`config.mk`:
```
export PLATFORM = asap7
export DESIGN_NAME = spi_target_flat
export DESIGN_NICKNAME = d
export VERILOG_FILES = /design/src/rtl/spi_pkg.sv /design/src/rtl/spi_target_if.sv /design/src/rtl/spi_sync.sv /design/src/rtl/spi_target.sv /design/src/flat_wrapper.sv
export SDC_FILE = /design/constraint.sdc
export NUM_CORES = 1
export LEC_CHECK = 0
export BUFFER_PORTS_ARGS = -buffer_cell BUFx4_ASAP7_75t_R
export CORE_MARGIN = 1
export CORE_UTILIZATION = 50
export CORNER = WC
export CTS_CLUSTER_SIZE = 10
export DETAILED_ROUTE_END_ITERATION = 10
export GPL_TIMING_DRIVEN = 0
export PLACE_DENSITY = 0.71
export SYNTH_ARGS = -nofsm -noshare
export SYNTH_HDL_FRONTEND = slang
export SYNTH_HIERARCHICAL = 1
export SYNTH_MINIMUM_KEEP_SIZE = 0
export SYNTH_SLANG_ARGS = --single-unit
```
`constraint.sdc`:
```
# times in ps, capacitances in fF
create_clock -name clk -period 585 [get_ports clk]
set_input_delay 117 -clock clk [delete_from_list [all_inputs] [get_ports clk]]
set_output_delay 117 -clock clk [all_outputs]
set_load 1 [all_outputs]
```
`src/rtl/spi_pkg.sv`:
```
// Shared types and constants for the SPI target.
// Holds the FSM state encoding and the synchroniser depth.
// Bit order is chosen per build with SPI_TARGET_LSB_FIRST_EN (default MSB first).
package spi_pkg;

  typedef enum logic {SPI_IDLE, SPI_SHIFT} spi_state_e;

  localparam int SPI_SYNC_STAGES = 2;

endpackage

```
`src/rtl/spi_target_if.sv`:
```
// Host-side byte streams of the SPI target: tx holding-register write and rx word read.
// Both directions use valid/ready; overrun_o flags a received word that was dropped.
// The target uses the slave modport, the local host the master modport.
interface spi_target_if #(parameter int DATA_W = 8) ();

  logic [DATA_W-1:0] tx_data_i;
  logic              tx_valid_i;
  logic              tx_ready_o;
  logic [DATA_W-1:0] rx_data_o;
  logic              rx_valid_o;
  logic              rx_ready_i;
  logic              overrun_o;

  modport slave (
    input  tx_data_i, tx_valid_i, rx_ready_i,
    output tx_ready_o, rx_data_o, rx_valid_o, overrun_o
  );

  modport master (
    output tx_data_i, tx_valid_i, rx_ready_i,
    input  tx_ready_o, rx_data_o, rx_valid_o, overrun_o
  );

endinterface

```
`src/rtl/spi_sync.sv`:
```
// Brings one asynchronous SPI pin into the clk domain and flags its edges.
// Latency: SPI_SYNC_STAGES cycles to q, rise/fall pulse in the same cycle q changes.
// No backpressure; rise/fall are single-cycle pulses.
module spi_sync
  import spi_pkg::*;
#(
  parameter logic RST_VAL = 1'b0
) (
  input  logic clk,
  input  logic rst_n,
  input  logic d,
  output logic q,
  output logic rise,
  output logic fall
);

  logic [SPI_SYNC_STAGES-1:0] sync;
  logic                       prev;

  // Synchroniser chain plus one edge register holding the previous synced value.
  always_ff @(posedge clk or negedge rst_n) begin
    if (!rst_n) begin
      sync <= {SPI_SYNC_STAGES{RST_VAL}};
      prev <= RST_VAL;
    end else begin
      sync <= {sync[SPI_SYNC_STAGES-2:0], d};
      prev <= sync[SPI_SYNC_STAGES-1];
    end
  end

  assign q    = sync[SPI_SYNC_STAGES-1];
  assign rise = q & ~prev;
  assign fall = ~q & prev;

endmodule

```
`src/rtl/spi_target.sv`:
```
// SPI mode-0 target: oversampled SCK/CS/MOSI, one DATA_W word per slot, tx/rx byte streams to host.
// Latency: rx word visible the clk after the synced last SCK rise; MISO updates ~3 clk after SCK fall.
// Backpressure: a word completing while rx_valid_o is high is dropped and overrun_o pulses.
// Build option SPI_TARGET_LSB_FIRST_EN selects LSB-first shifting (default MSB first).
module spi_target
  import spi_pkg::*;
#(
  parameter int                DATA_W   = 8,
  parameter logic [DATA_W-1:0] DUMMY_TX = {DATA_W{1'b1}}
) (
  input  logic         clk,
  input  logic         rst_n,
  input  logic         spi_clk_i,
  input  logic         spi_cs_i,
  input  logic         spi_mosi_i,
  output logic         spi_miso_o,
  spi_target_if.slave  host
);

  localparam int CW = $clog2(DATA_W + 1);

  spi_state_e        state, state_nxt;
  logic              sck_q, sck_rise, sck_fall;
  logic              cs_q, cs_rise, cs_fall;
  logic              mosi_q, mosi_rise, mosi_fall;
  logic [DATA_W-1:0] shift_tx, shift_rx, hold_dat, load_word, tx_next, rx_next, rx_dat;
  logic [CW-1:0]     bit_cnt;
  logic              hold_full, wr, entry, abort, bit_rise, bit_fall;
  logic              word_done, word_end, load, rx_vld, overrun;
  logic              unused_sync;

  spi_sync #(.RST_VAL(1'b0)) u_sck  (.clk(clk), .rst_n(rst_n), .d(spi_clk_i),
                                     .q(sck_q), .rise(sck_rise), .fall(sck_fall));
  spi_sync #(.RST_VAL(1'b1)) u_cs   (.clk(clk), .rst_n(rst_n), .d(spi_cs_i),
                                     .q(cs_q), .rise(cs_rise), .fall(cs_fall));
  spi_sync #(.RST_VAL(1'b0)) u_mosi (.clk(clk), .rst_n(rst_n), .d(spi_mosi_i),
                                     .q(mosi_q), .rise(mosi_rise), .fall(mosi_fall));

  assign unused_sync = ^{sck_q, cs_q, mosi_rise, mosi_fall};

  // Bit on the wire for a given tx word (first bit to go out in the chosen order).
  function automatic logic out_bit(input logic [DATA_W-1:0] w);
`ifdef SPI_TARGET_LSB_FIRST_EN
    return w[0];
`else
    return w[DATA_W-1];
`endif
  endfunction

`ifdef SPI_TARGET_LSB_FIRST_EN
  assign tx_next = {1'b0, shift_tx[DATA_W-1:1]};
  assign rx_next = {mosi_q, shift_rx[DATA_W-1:1]};
`else
  assign tx_next = {shift_tx[DATA_W-2:0], 1'b0};
  assign rx_next = {shift_rx[DATA_W-2:0], mosi_q};
`endif

  // FSM state register.
  always_ff @(posedge clk or negedge rst_n) begin
    if (!rst_n) state <= SPI_IDLE;
    else        state <= state_nxt;
  end

  // Next state and per-cycle frame events; SCK edges only count while selected.
  always_comb begin
    state_nxt = state;
    entry     = 1'b0;
    abort     = 1'b0;
    bit_rise  = 1'b0;
    bit_fall  = 1'b0;
    case (state)
      SPI_IDLE: begin
        if (cs_fall) begin
          state_nxt = SPI_SHIFT;
          entry     = 1'b1;
        end
      end
      SPI_SHIFT: begin
        if (cs_rise) begin
          state_nxt = SPI_IDLE;
          abort     = 1'b1;
        end else begin
          bit_rise = sck_rise;
          bit_fall = sck_fall;
        end
      end
      default: state_nxt = SPI_IDLE;
    endcase
  end

  assign word_done = bit_rise && (bit_cnt == CW'(DATA_W - 1));
  assign word_end  = bit_fall && (bit_cnt == CW'(DATA_W));
  assign load      = entry | word_end;
  assign wr        = host.tx_valid_i & ~hold_full;
  // A reload always sees the holding word from before this cycle's host write.
  assign load_word = hold_full ? hold_dat : DUMMY_TX;

  // tx holding register: filled by the host, emptied by every slot load.
  always_ff @(posedge clk or negedge rst_n) begin
    if (!rst_n) begin
      hold_dat  <= '0;
      hold_full <= 1'b0;
    end else begin
      if (wr) hold_dat <= host.tx_data_i;
      hold_full <= (hold_full & ~load) | wr;
    end
  end

  // Shifters, bit counter and MISO; MISO idles high and holds while SCK is quiet.
  always_ff @(posedge clk or negedge rst_n) begin
    if (!rst_n) begin
      shift_tx   <= '0;
      shift_rx   <= '0;
      bit_cnt    <= '0;
      spi_miso_o <= 1'b1;
    end else if (entry) begin
      shift_tx   <= load_word;
      shift_rx   <= '0;
      bit_cnt    <= '0;
      spi_miso_o <= out_bit(load_word);
    end else if (abort) begin
      bit_cnt    <= '0;
      spi_miso_o <= 1'b1;
    end else if (bit_rise) begin
      shift_rx <= rx_next;
      bit_cnt  <= bit_cnt + CW'(1);
    end else if (word_end) begin
      shift_tx   <= load_word;
      bit_cnt    <= '0;
      spi_miso_o <= out_bit(load_word);
    end else if (bit_fall) begin
      shift_tx   <= tx_next;
      spi_miso_o <= out_bit(tx_next);
    end
  end

  // rx word register: load when free or being consumed this cycle, otherwise flag overrun.
  always_ff @(posedge clk or negedge rst_n) begin
    if (!rst_n) begin
      rx_dat  <= '0;
      rx_vld  <= 1'b0;
      overrun <= 1'b0;
    end else begin
      overrun <= 1'b0;
      if (word_done && (!rx_vld || host.rx_ready_i)) begin
        rx_dat <= rx_next;
        rx_vld <= 1'b1;
      end else if (word_done) begin
        overrun <= 1'b1;
      end else if (rx_vld && host.rx_ready_i) begin
        rx_vld <= 1'b0;
      end
    end
  end

  assign host.tx_ready_o = ~hold_full;
  assign host.rx_data_o  = rx_dat;
  assign host.rx_valid_o = rx_vld;
  assign host.overrun_o  = overrun;

endmodule

```
`src/flat_wrapper.sv`:
```
// flat-port wrapper written by rule: the top's interface ports become plain ports
module spi_target_flat import spi_pkg::*;
#(
  parameter int                DATA_W   = 8,
  parameter logic [DATA_W-1:0] DUMMY_TX = {DATA_W{1'b1}}
)
  (clk, rst_n, spi_clk_i, spi_cs_i, spi_mosi_i, spi_miso_o, host_tx_data_i, host_tx_valid_i, host_rx_ready_i, host_tx_ready_o, host_rx_data_o, host_rx_valid_o, host_overrun_o);
  spi_target_if #(.DATA_W(DATA_W)) host_i ();
  input  logic clk;
  input  logic rst_n;
  input  logic spi_clk_i;
  input  logic spi_cs_i;
  input  logic spi_mosi_i;
  output logic spi_miso_o;
  input wire logic [$bits(host_i.tx_data_i)-1:0] host_tx_data_i;
  input wire logic [$bits(host_i.tx_valid_i)-1:0] host_tx_valid_i;
  input wire logic [$bits(host_i.rx_ready_i)-1:0] host_rx_ready_i;
  output wire logic [$bits(host_i.tx_ready_o)-1:0] host_tx_ready_o;
  output wire logic [$bits(host_i.rx_data_o)-1:0] host_rx_data_o;
  output wire logic [$bits(host_i.rx_valid_o)-1:0] host_rx_valid_o;
  output wire logic [$bits(host_i.overrun_o)-1:0] host_overrun_o;
  assign host_i.tx_data_i = host_tx_data_i;
  assign host_i.tx_valid_i = host_tx_valid_i;
  assign host_i.rx_ready_i = host_rx_ready_i;
  assign host_tx_ready_o = host_i.tx_ready_o;
  assign host_rx_data_o = host_i.rx_data_o;
  assign host_rx_valid_o = host_i.rx_valid_o;
  assign host_overrun_o = host_i.overrun_o;
  spi_target #(.DATA_W(DATA_W), .DUMMY_TX(DUMMY_TX)) u_core (.clk(clk), .rst_n(rst_n), .spi_clk_i(spi_clk_i), .spi_cs_i(spi_cs_i), .spi_mosi_i(spi_mosi_i), .spi_miso_o(spi_miso_o), .host(host_i));
endmodule
```
Yosys cells after proc, flatten, opt, wreduce, memory -nomap -nowiden. Cells that the tools add are included.

Add/sub/neg operators: 1. Bitwise operators: 15. Mux-type cells: 33. Equality and inequality tests: 6. Reduce and logical (&&, ||, !) cells: 15.

Operator list (count): $mux 7 (8); $mux 1 (19); $mux 4 (4); $mux 8 (1); $reduce_bool 4->1 (2); $not 1->1 (7); $and 1x1->1 (6); $reduce_and 2->1 (3); $add 4x1->4 const B (1); $eq 4x3->1 const B (1); $eq 4x4->1 const B (1); $logic_and 1x1->1 (4); $ne 2x1->1 const B (2); $reduce_bool 2->1 (2); $ne 3x1->1 const B (1); $reduce_and 3->1 (1); $reduce_bool 3->1 (1); $ne 2x2->1 const B (1); $or 1x1->1 (2); $pmux 1 s2 (1); $logic_not 1->1 (1); $logic_or 1x1->1 (1).

Logic and storage cells: 85. Output and inout port bits: 12. Input bits: 15. Bits in registers: 47.

Logic depth before layout (Yosys ltp). Gate-level depths: netlist (run 1).

Depth in word-level cells: 9. Mapped depth: 9. Mapped depth without buffers: 7.

Hierarchy. The synthesis (run 1) kept the hierarchy.

By module, submodules not included: spi_target (cells each 177, sequential area each 14.784 sq um, instances 1, area an instance 28.052 sq um); spi_sync (cells each 8, sequential area each 1.137 sq um, instances 3, area an instance 1.545 sq um).

Least setup slack after synthesis (run 1). No wires, ideal clock.

Path kind: flip-flop to flip-flop. From: reg u_core.u_cs.sync[1]. To: reg u_core.bit_cnt[3]. Clock period less this slack: 401.8 ps. Setup slack: 183.2 ps. Arrival: 368.8 ps. Library setup time: 33.0 ps. Cell stages (with the launch flop): 9. Buffers on the path: 1. Cell sequence: DFFASRHQNx1 > INVx4 > AND2x4 > NOR2x2 > AND5x2 > OR3x2 > INVx2 > AO32x1 > BUFx3.

Longest elaborated chain between the ends: 6.

RTL lines: start, declared (RTL line spi_sync.sv:17) `logic [SPI_SYNC_STAGES-1:0] sync;`; start signal, assigned (RTL line spi_sync.sv:23) `sync <= {SPI_SYNC_STAGES{RST_VAL}};`; start signal, assigned (RTL line spi_sync.sv:26) `sync <= {sync[SPI_SYNC_STAGES-2:0], d};`; $and 1x1->1 * (RTL line spi_sync.sv:32) `assign rise = q & ~prev;`; named net u_core.cs_rise (RTL line spi_target.sv:24) `logic cs_q, cs_rise, cs_fall;`; $mux 1 (RTL line spi_target.sv:79) `if (cs_rise) begin`; $mux 1 (RTL line spi_target.sv:71) `case (state)`; $mux 4 (RTL line spi_target.sv:124) `end else if (bit_rise) begin`; $mux 4 (RTL line spi_target.sv:121) `end else if (abort) begin`; $mux 4 (RTL line spi_target.sv:116) `end else if (entry) begin`; end signal, assigned (RTL line spi_target.sv:126) `bit_cnt <= bit_cnt + CW'(1);`; end, declared (RTL line spi_target.sv:27) `logic [CW-1:0] bit_cnt;`.

Mark *: on every way through the listed nets, which the timed path passes. The rest lies on a longest branch. A chain may end at the register's enable or synchronous reset.

Final worst setup path (run 1). Same ends and word-level chain as after synthesis.

==> out/qor.txt, run 1 <==
Leakage - 417 nW
Post-CTS Setup Inserts - 0
CTS sink count - 47
P per Cell Area - 4860 mW/mm^2
Max Root-Sink Buffers - 2
Worst Hold Margin - 38.5 ps
Worst path required time - 645 ps
Post-DP HPWL - 325 um
CTS clk-pin slew, worst paths - 58 ps
Drt wl/cell - 1.32 um
Crit Path Category - flip-flop to flip-flop
M4 routed WL - 31 um
CTS tree - done
Max incr delay on CP - 115 ps
Type of element capturing the critical path - flip-flop
Max Fclk - 2.36 GHz
Setup violators final - 0
Post_cts resized - 0
Slew headroom - 0.477
Total gr overflow - 0
Cells after Synth - 198
Mean post-synth cell area - 0.162 um^2
Rows - 29
H-tree depth - 2
CP top delay family - simple AND/OR/NAND/NOR gates
Mapped cell area - 32.1 um^2
GPL Wtd Cong - 0.522
Share of cells above drive strength 1 - 0.305
M3 wire len - 223 um
Core Util, Final - 0.629
# nets final - 289
Vias after detailed routing - 1892
Area Growth Syn to Fin - 21.9%
M2 wire length - 171 um
Via-to-Cell Ratio - 5.68
Crit path buffers/inverters - 3
Total power - 0.000190 W
Vias in the first global route - 1811
Number of synthesis warnings - 36
GRT Total Usage - 0.0590
CTS Root Cell - BUFx2
IO Count - 27
CP Launch Type - flip-flop
Post-Place Cell Area - 38.3 um^2
First-pass GRT wire length - 772 um
Worst Max-Slew Pin Slew - 167 ps
Final Hold Viols - 0
Crit path time final - 423 ps
R2r setup slk - 162 ps
Max FO, Critical Path - 6
Die Y - 10.0 um
Outcome - completed
Most frequent cells in the layout - DFFASRHQNx1 (47), TIEHIx1 (47), BUFx4 (26)
Initial Utilization - 0.516
Initial DRC count - 52
TritonCTS Buffers - 5
Worst-path cell with the longest stage delay - DFFASRHQNx1
Peak supply drop - 1.40 mV
Ratio of final minimum period to clock period - 0.723
Crit-path cells - INVx4, AND2x4, NOR2x2, AND5x2, OR3x2, INVx2, AO32x1, BUFx3
MaxCap Viol Count - 0
Die width - 10.0 um
IO buf count - 26
Diodes inserted - 0
DR DRC count - 0
Clock Latency Late Sink - 81 ps
RSZ-0062 raised after global routing - false
Clk_skew - 8.44 ps
Largest net degree at the start of global routing - 48
Core Footprint - 62.2 um^2
Filler cells - 334
TNS Setup - 0 ps
Hold buffer count at CTS - 0
Drt pass-1 iters - 4
Design area - 39.1 um^2
Final WL - 440 um
Max-slew violations - 0
Min-delay worst type - input pin to flip-flop
Die footprint - 100 um^2
Post-DRT Antenna Nets - 0
CP Data Arrival Time - 483 ps
## final timing paths
kind / from / end / cells past startpoint
worst min-delay path: spi_cs_i / u_core/u_cs/sync[0]$_DFF_PN1_ / 1
worst min register to register: u_core/u_mosi/sync[0]$_DFF_PN0_ / u_core/u_mosi/sync[1]$_DFF_PN0_ / 1
worst max register to register: u_core/u_cs/sync[1]$_DFF_PN1_ / u_core/bit_cnt[3]$_DFFE_PN0P_ / 8
min in group asynchronous: rst_n / u_core/hold_dat[1]$_DFFE_PN0P_ / 1
max in group asynchronous: rst_n / u_core/spi_miso_o$_DFFE_PN1P_ / 1
worst max-delay path: u_core/u_cs/sync[1]$_DFF_PN1_ / u_core/bit_cnt[3]$_DFFE_PN0P_ / 8
## flip-flops by register name, summed over array words and instances (netlist names), 2 cells and up
signal                 flops
u_core/shift_rx            7
u_core/u_sck/sync          2
u_core/host.rx_data_o      8
u_core/bit_cnt             4
u_core/hold_dat            8
u_core/u_cs/sync           2
u_core/u_mosi/sync         2
u_core/shift_tx            7
## cell type report
| type | instances | area [um^2] | area share |
|---|---|---|---|
| plain buffers | 9 | 1.08 | 0.0276 |
| clock buffers | 8 | 0.787 | 0.0201 |
| inverters | 25 | 1.24 | 0.0317 |
| multi-input cells | 113 | 11.8 | 0.301 |
| flip-flops and latches | 47 | 17.8 | 0.456 |
| well taps | 58 | 1.69 | 0.0433 |
| tie cells | 47 | 2.06 | 0.0526 |
| repair buffers | 26 | 2.65 | 0.0679 |
## routing by layer
layer  GRT usage  share of wire  vias to the layer above
M1             -              -                      753
M2         0.123           0.39                     1070
M3         0.121           0.51                       55
M4        0.0269          0.070                       14
M5        0.0166          0.030                        0
M6             0              0                        0
M7             0              0                        -
## where the power goes
group / switching, W / internal (W)
Sequential: 0.0000145 / 0.0000818
Clock: 0.0000218 / 0.0000171
Combinational: 0.0000252 / 0.0000292
Total: 0.0000614 / 0.000128
## per-stage QoR
step,std cells,worst slack [ps]
after detailed placement,325,168
after CTS,333,162
after floorplan,241,183
after global placement,325,168
final,333,162
after global routing,333,151
No activity file was read; power rests on OpenSTA's default activity.
==> run 2: changes to the inputs <==
clock period = 410 ps   (was 585 ps; I/O delays follow)
==> run 2 against run 1 <==
Compared with the run above: power grew 43%; largest cell class unchanged; sequential power grew 43%; largest power group unchanged; sequential cell count is the same; highest routed layer unchanged.
==> out/qor.txt, run 2 (synthesis results as in run 1) <==
Diodes inserted - 0 (unchanged)
Max Root-Sink Buffers - 2 (unchanged)
TNS Setup - 0 ps (unchanged)
Post-DP HPWL - 325 um (unchanged)
Initial Utilization - 0.516 (unchanged)
# nets final - 296 (+2.4%)
Min-delay worst type - input pin to asynchronous set/reset pin
Gate power share - 0.291 (+0.003)
Leakage - 431 nW (+3.4%)
Max-slew violations - 0 (unchanged)
Worst-path cell with the longest stage delay - DFFASRHQNx1
Clk_skew - 9.24 ps (+0.800 ps)
MaxCap Viol Count - 0 (unchanged)
Fin cells - 340 (+2.1%)
Largest net degree at the start of global routing - 48 (unchanged)
H-tree depth - 2 (unchanged)
GPL Wtd Cong - 0.522 (unchanged)
Reg2Reg Depth - 7 (-1)
GRT Total Usage - 0.0597 (+0.000652)
First-pass GRT wire length - 782 um (+1.3%)
Worst Hold Margin - 24.9 ps (-13.6 ps)
Final WL - 448 um (+1.8%)
Worst path required time - 489 ps (-155 ps)
Crit-path cells - AND2x4, NOR2x2, AND5x2, BUFx3, AND3x1, AOI21x1, AO221x1
Slew headroom - 0.465 (-0.0123)
Type of element capturing the critical path - flip-flop
P per Cell Area - 6820 mW/mm^2 (+40%)
Outcome - completed
Worst Max-Slew Pin Slew - 171 ps (+3.93 ps)
Final Hold Viols - 0 (unchanged)
Share of cells above drive strength 1 - 0.333 (+0.0279)
IO buf count - 26 (unchanged)
Via-to-Cell Ratio - 5.71 (+0.48%)
CP Data Arrival Time - 488 ps (+5 ps)
CTS Root Cell - BUFx2
Clock Latency Late Sink - 81 ps (about the same)
Rows - 29 (unchanged)
Placed insts - 325 (unchanged)
CP Launch Type - flip-flop
RSZ-0062 raised after global routing - true
Vias in the first global route - 1832 (+1.2%)
Area Growth Syn to Fin - 24.6%
Max FO, Critical Path - 6 (unchanged)
DR DRC count - 0 (unchanged)
CTS tree - done
Total gr overflow - 0 (unchanged)
Die Y - 10.0 um (unchanged)
Die footprint - 100 um^2 (unchanged)
Initial DRC count - 53 (+1.9%)
TritonCTS Buffers - 5 (unchanged)
Vias after detailed routing - 1941 (+2.6%)
Drt pass-1 iters - 4 (unchanged)
Crit Path Category - flip-flop to flip-flop
Max Fclk - 2.45 GHz (+3.6%)
Reg-to-Reg Start - u_core/u_cs/prev$_DFF_PN1_
CTS clk-pin slew, worst paths - 59 ps (about the same)
Ratio of final minimum period to clock period - 0.996 (+0.272)
Sw Ratio - 0.324 (+0.000766)
Max incr delay on CP - 115 ps (about the same)
Crit path time final - 408 ps (-14.9 ps)
Drt wl/cell - 1.32 um (-0.28%)
Reported net switching power - 0.0000883 W (+44%)
Most frequent cells in the layout - DFFASRHQNx1 (47), TIEHIx1 (47), BUFx4 (26)
Seq pwr share - 0.505 (-0.003)
Clk pwr share - 0.204 (about the same)
Setup violators final - 0 (unchanged)
Peak supply drop - 1.99 mV (+43%)
IO Count - 27 (unchanged)
Cell internal pwr - 0.000184 W (+43%)
Post-DRT Antenna Nets - 0 (unchanged)
CTS sink count - 47 (unchanged)
Die width - 10.0 um (unchanged)
Core Footprint - 62.2 um^2 (unchanged)
Total power - 0.000272 W (+43%)
Crit. Startpoint - u_core/u_cs/prev$_DFF_PN1_
## run 2: worst paths after layout
path / end / slack (ps)
max reg2reg: u_core/spi_miso_o$_DFFE_PN1P_ / 2
max: u_core/spi_miso_o$_DFFE_PN1P_ / 2
min: u_core/hold_dat[1]$_DFFE_PN0P_ / 25
max in group asynchronous: u_core/spi_miso_o$_DFFE_PN1P_ / 292
min in group clk: u_core/u_sck/sync[0]$_DFF_PN0_ / 29
min reg2reg: u_core/u_mosi/sync[1]$_DFF_PN0_ / 57
## run 2: layout make-up
class | instances | area [um^2]
Tie cell | 47 | 2.06
Fill cell | 332 | 22.2
Tap cell | 58 | 1.69
Multi-Input combinational cell | 113 | 12.1
Clock buffer | 8 | 0.787
Buffer | 7 | 0.860
Sequential cell | 47 | 17.8
Timing Repair Buffer | 35 | 3.40
Inverter | 25 | 1.24
## run 2: layer usage
metal / up-vias / part of all wire / track usage / routed length, um
M7: - / 0 / 0 / 0
M6: 0 / 0 / 0 / 0
M5: 0 / 0.029 / 0.0166 / 13
M4: 14 / 0.071 / 0.0265 / 32
M3: 58 / 0.51 / 0.123 / 229
M2: 1102 / 0.38 / 0.125 / 172
M1: 767 / - / - / -
## run 2: power by group through the flow
| stage | Sequential (W) | Combinational, W | Clock, W |
|---|---|---|---|
| 6_report | 0.000138 | 0.0000793 | 0.0000556 |
| 5_1_grt | 0.000139 | 0.0000840 | 0.0000597 |
| 3_3_place_gp | 0.000140 | 0.0000773 | 0 |
| 3_5_place_dp | 0.000140 | 0.0000780 | 0 |
| 2_1_floorplan | 0.000138 | 0.0000636 | 0 |
| 4_1_cts | 0.000138 | 0.0000790 | 0.0000569 |
## run 2: metrics by stage
step	cell area (um^2)	utilization	setup slack, ps
final	40.0	0.643	1.74
after floorplan	34.0	-	8.21
after global placement	38.3	0.616	-7.27
after CTS	39.5	0.636	0.712
after global routing	40.0	0.643	-7.50
after detailed placement	38.3	0.616	-7.00
## run 2: repair_timing
action | in CTS | in global routing
pin swaps | 4 | 5
endpoints found under the hold margin | 3 | 0
endpoints found under the setup margin | 10 | 10
hold buffers | 3 | 0
gates resized for setup | 1 | 4
setup buffers | 2 | 4
## run 2: worst max-delay path: cells and delay by family, from the launching register on
kind | cells | cell delay, ps
and+or+nand+nor | 4 | 196
DFF | 1 | 115
AOI/OAI and AO/OA | 2 | 59
buffers and inverters | 1 | 36
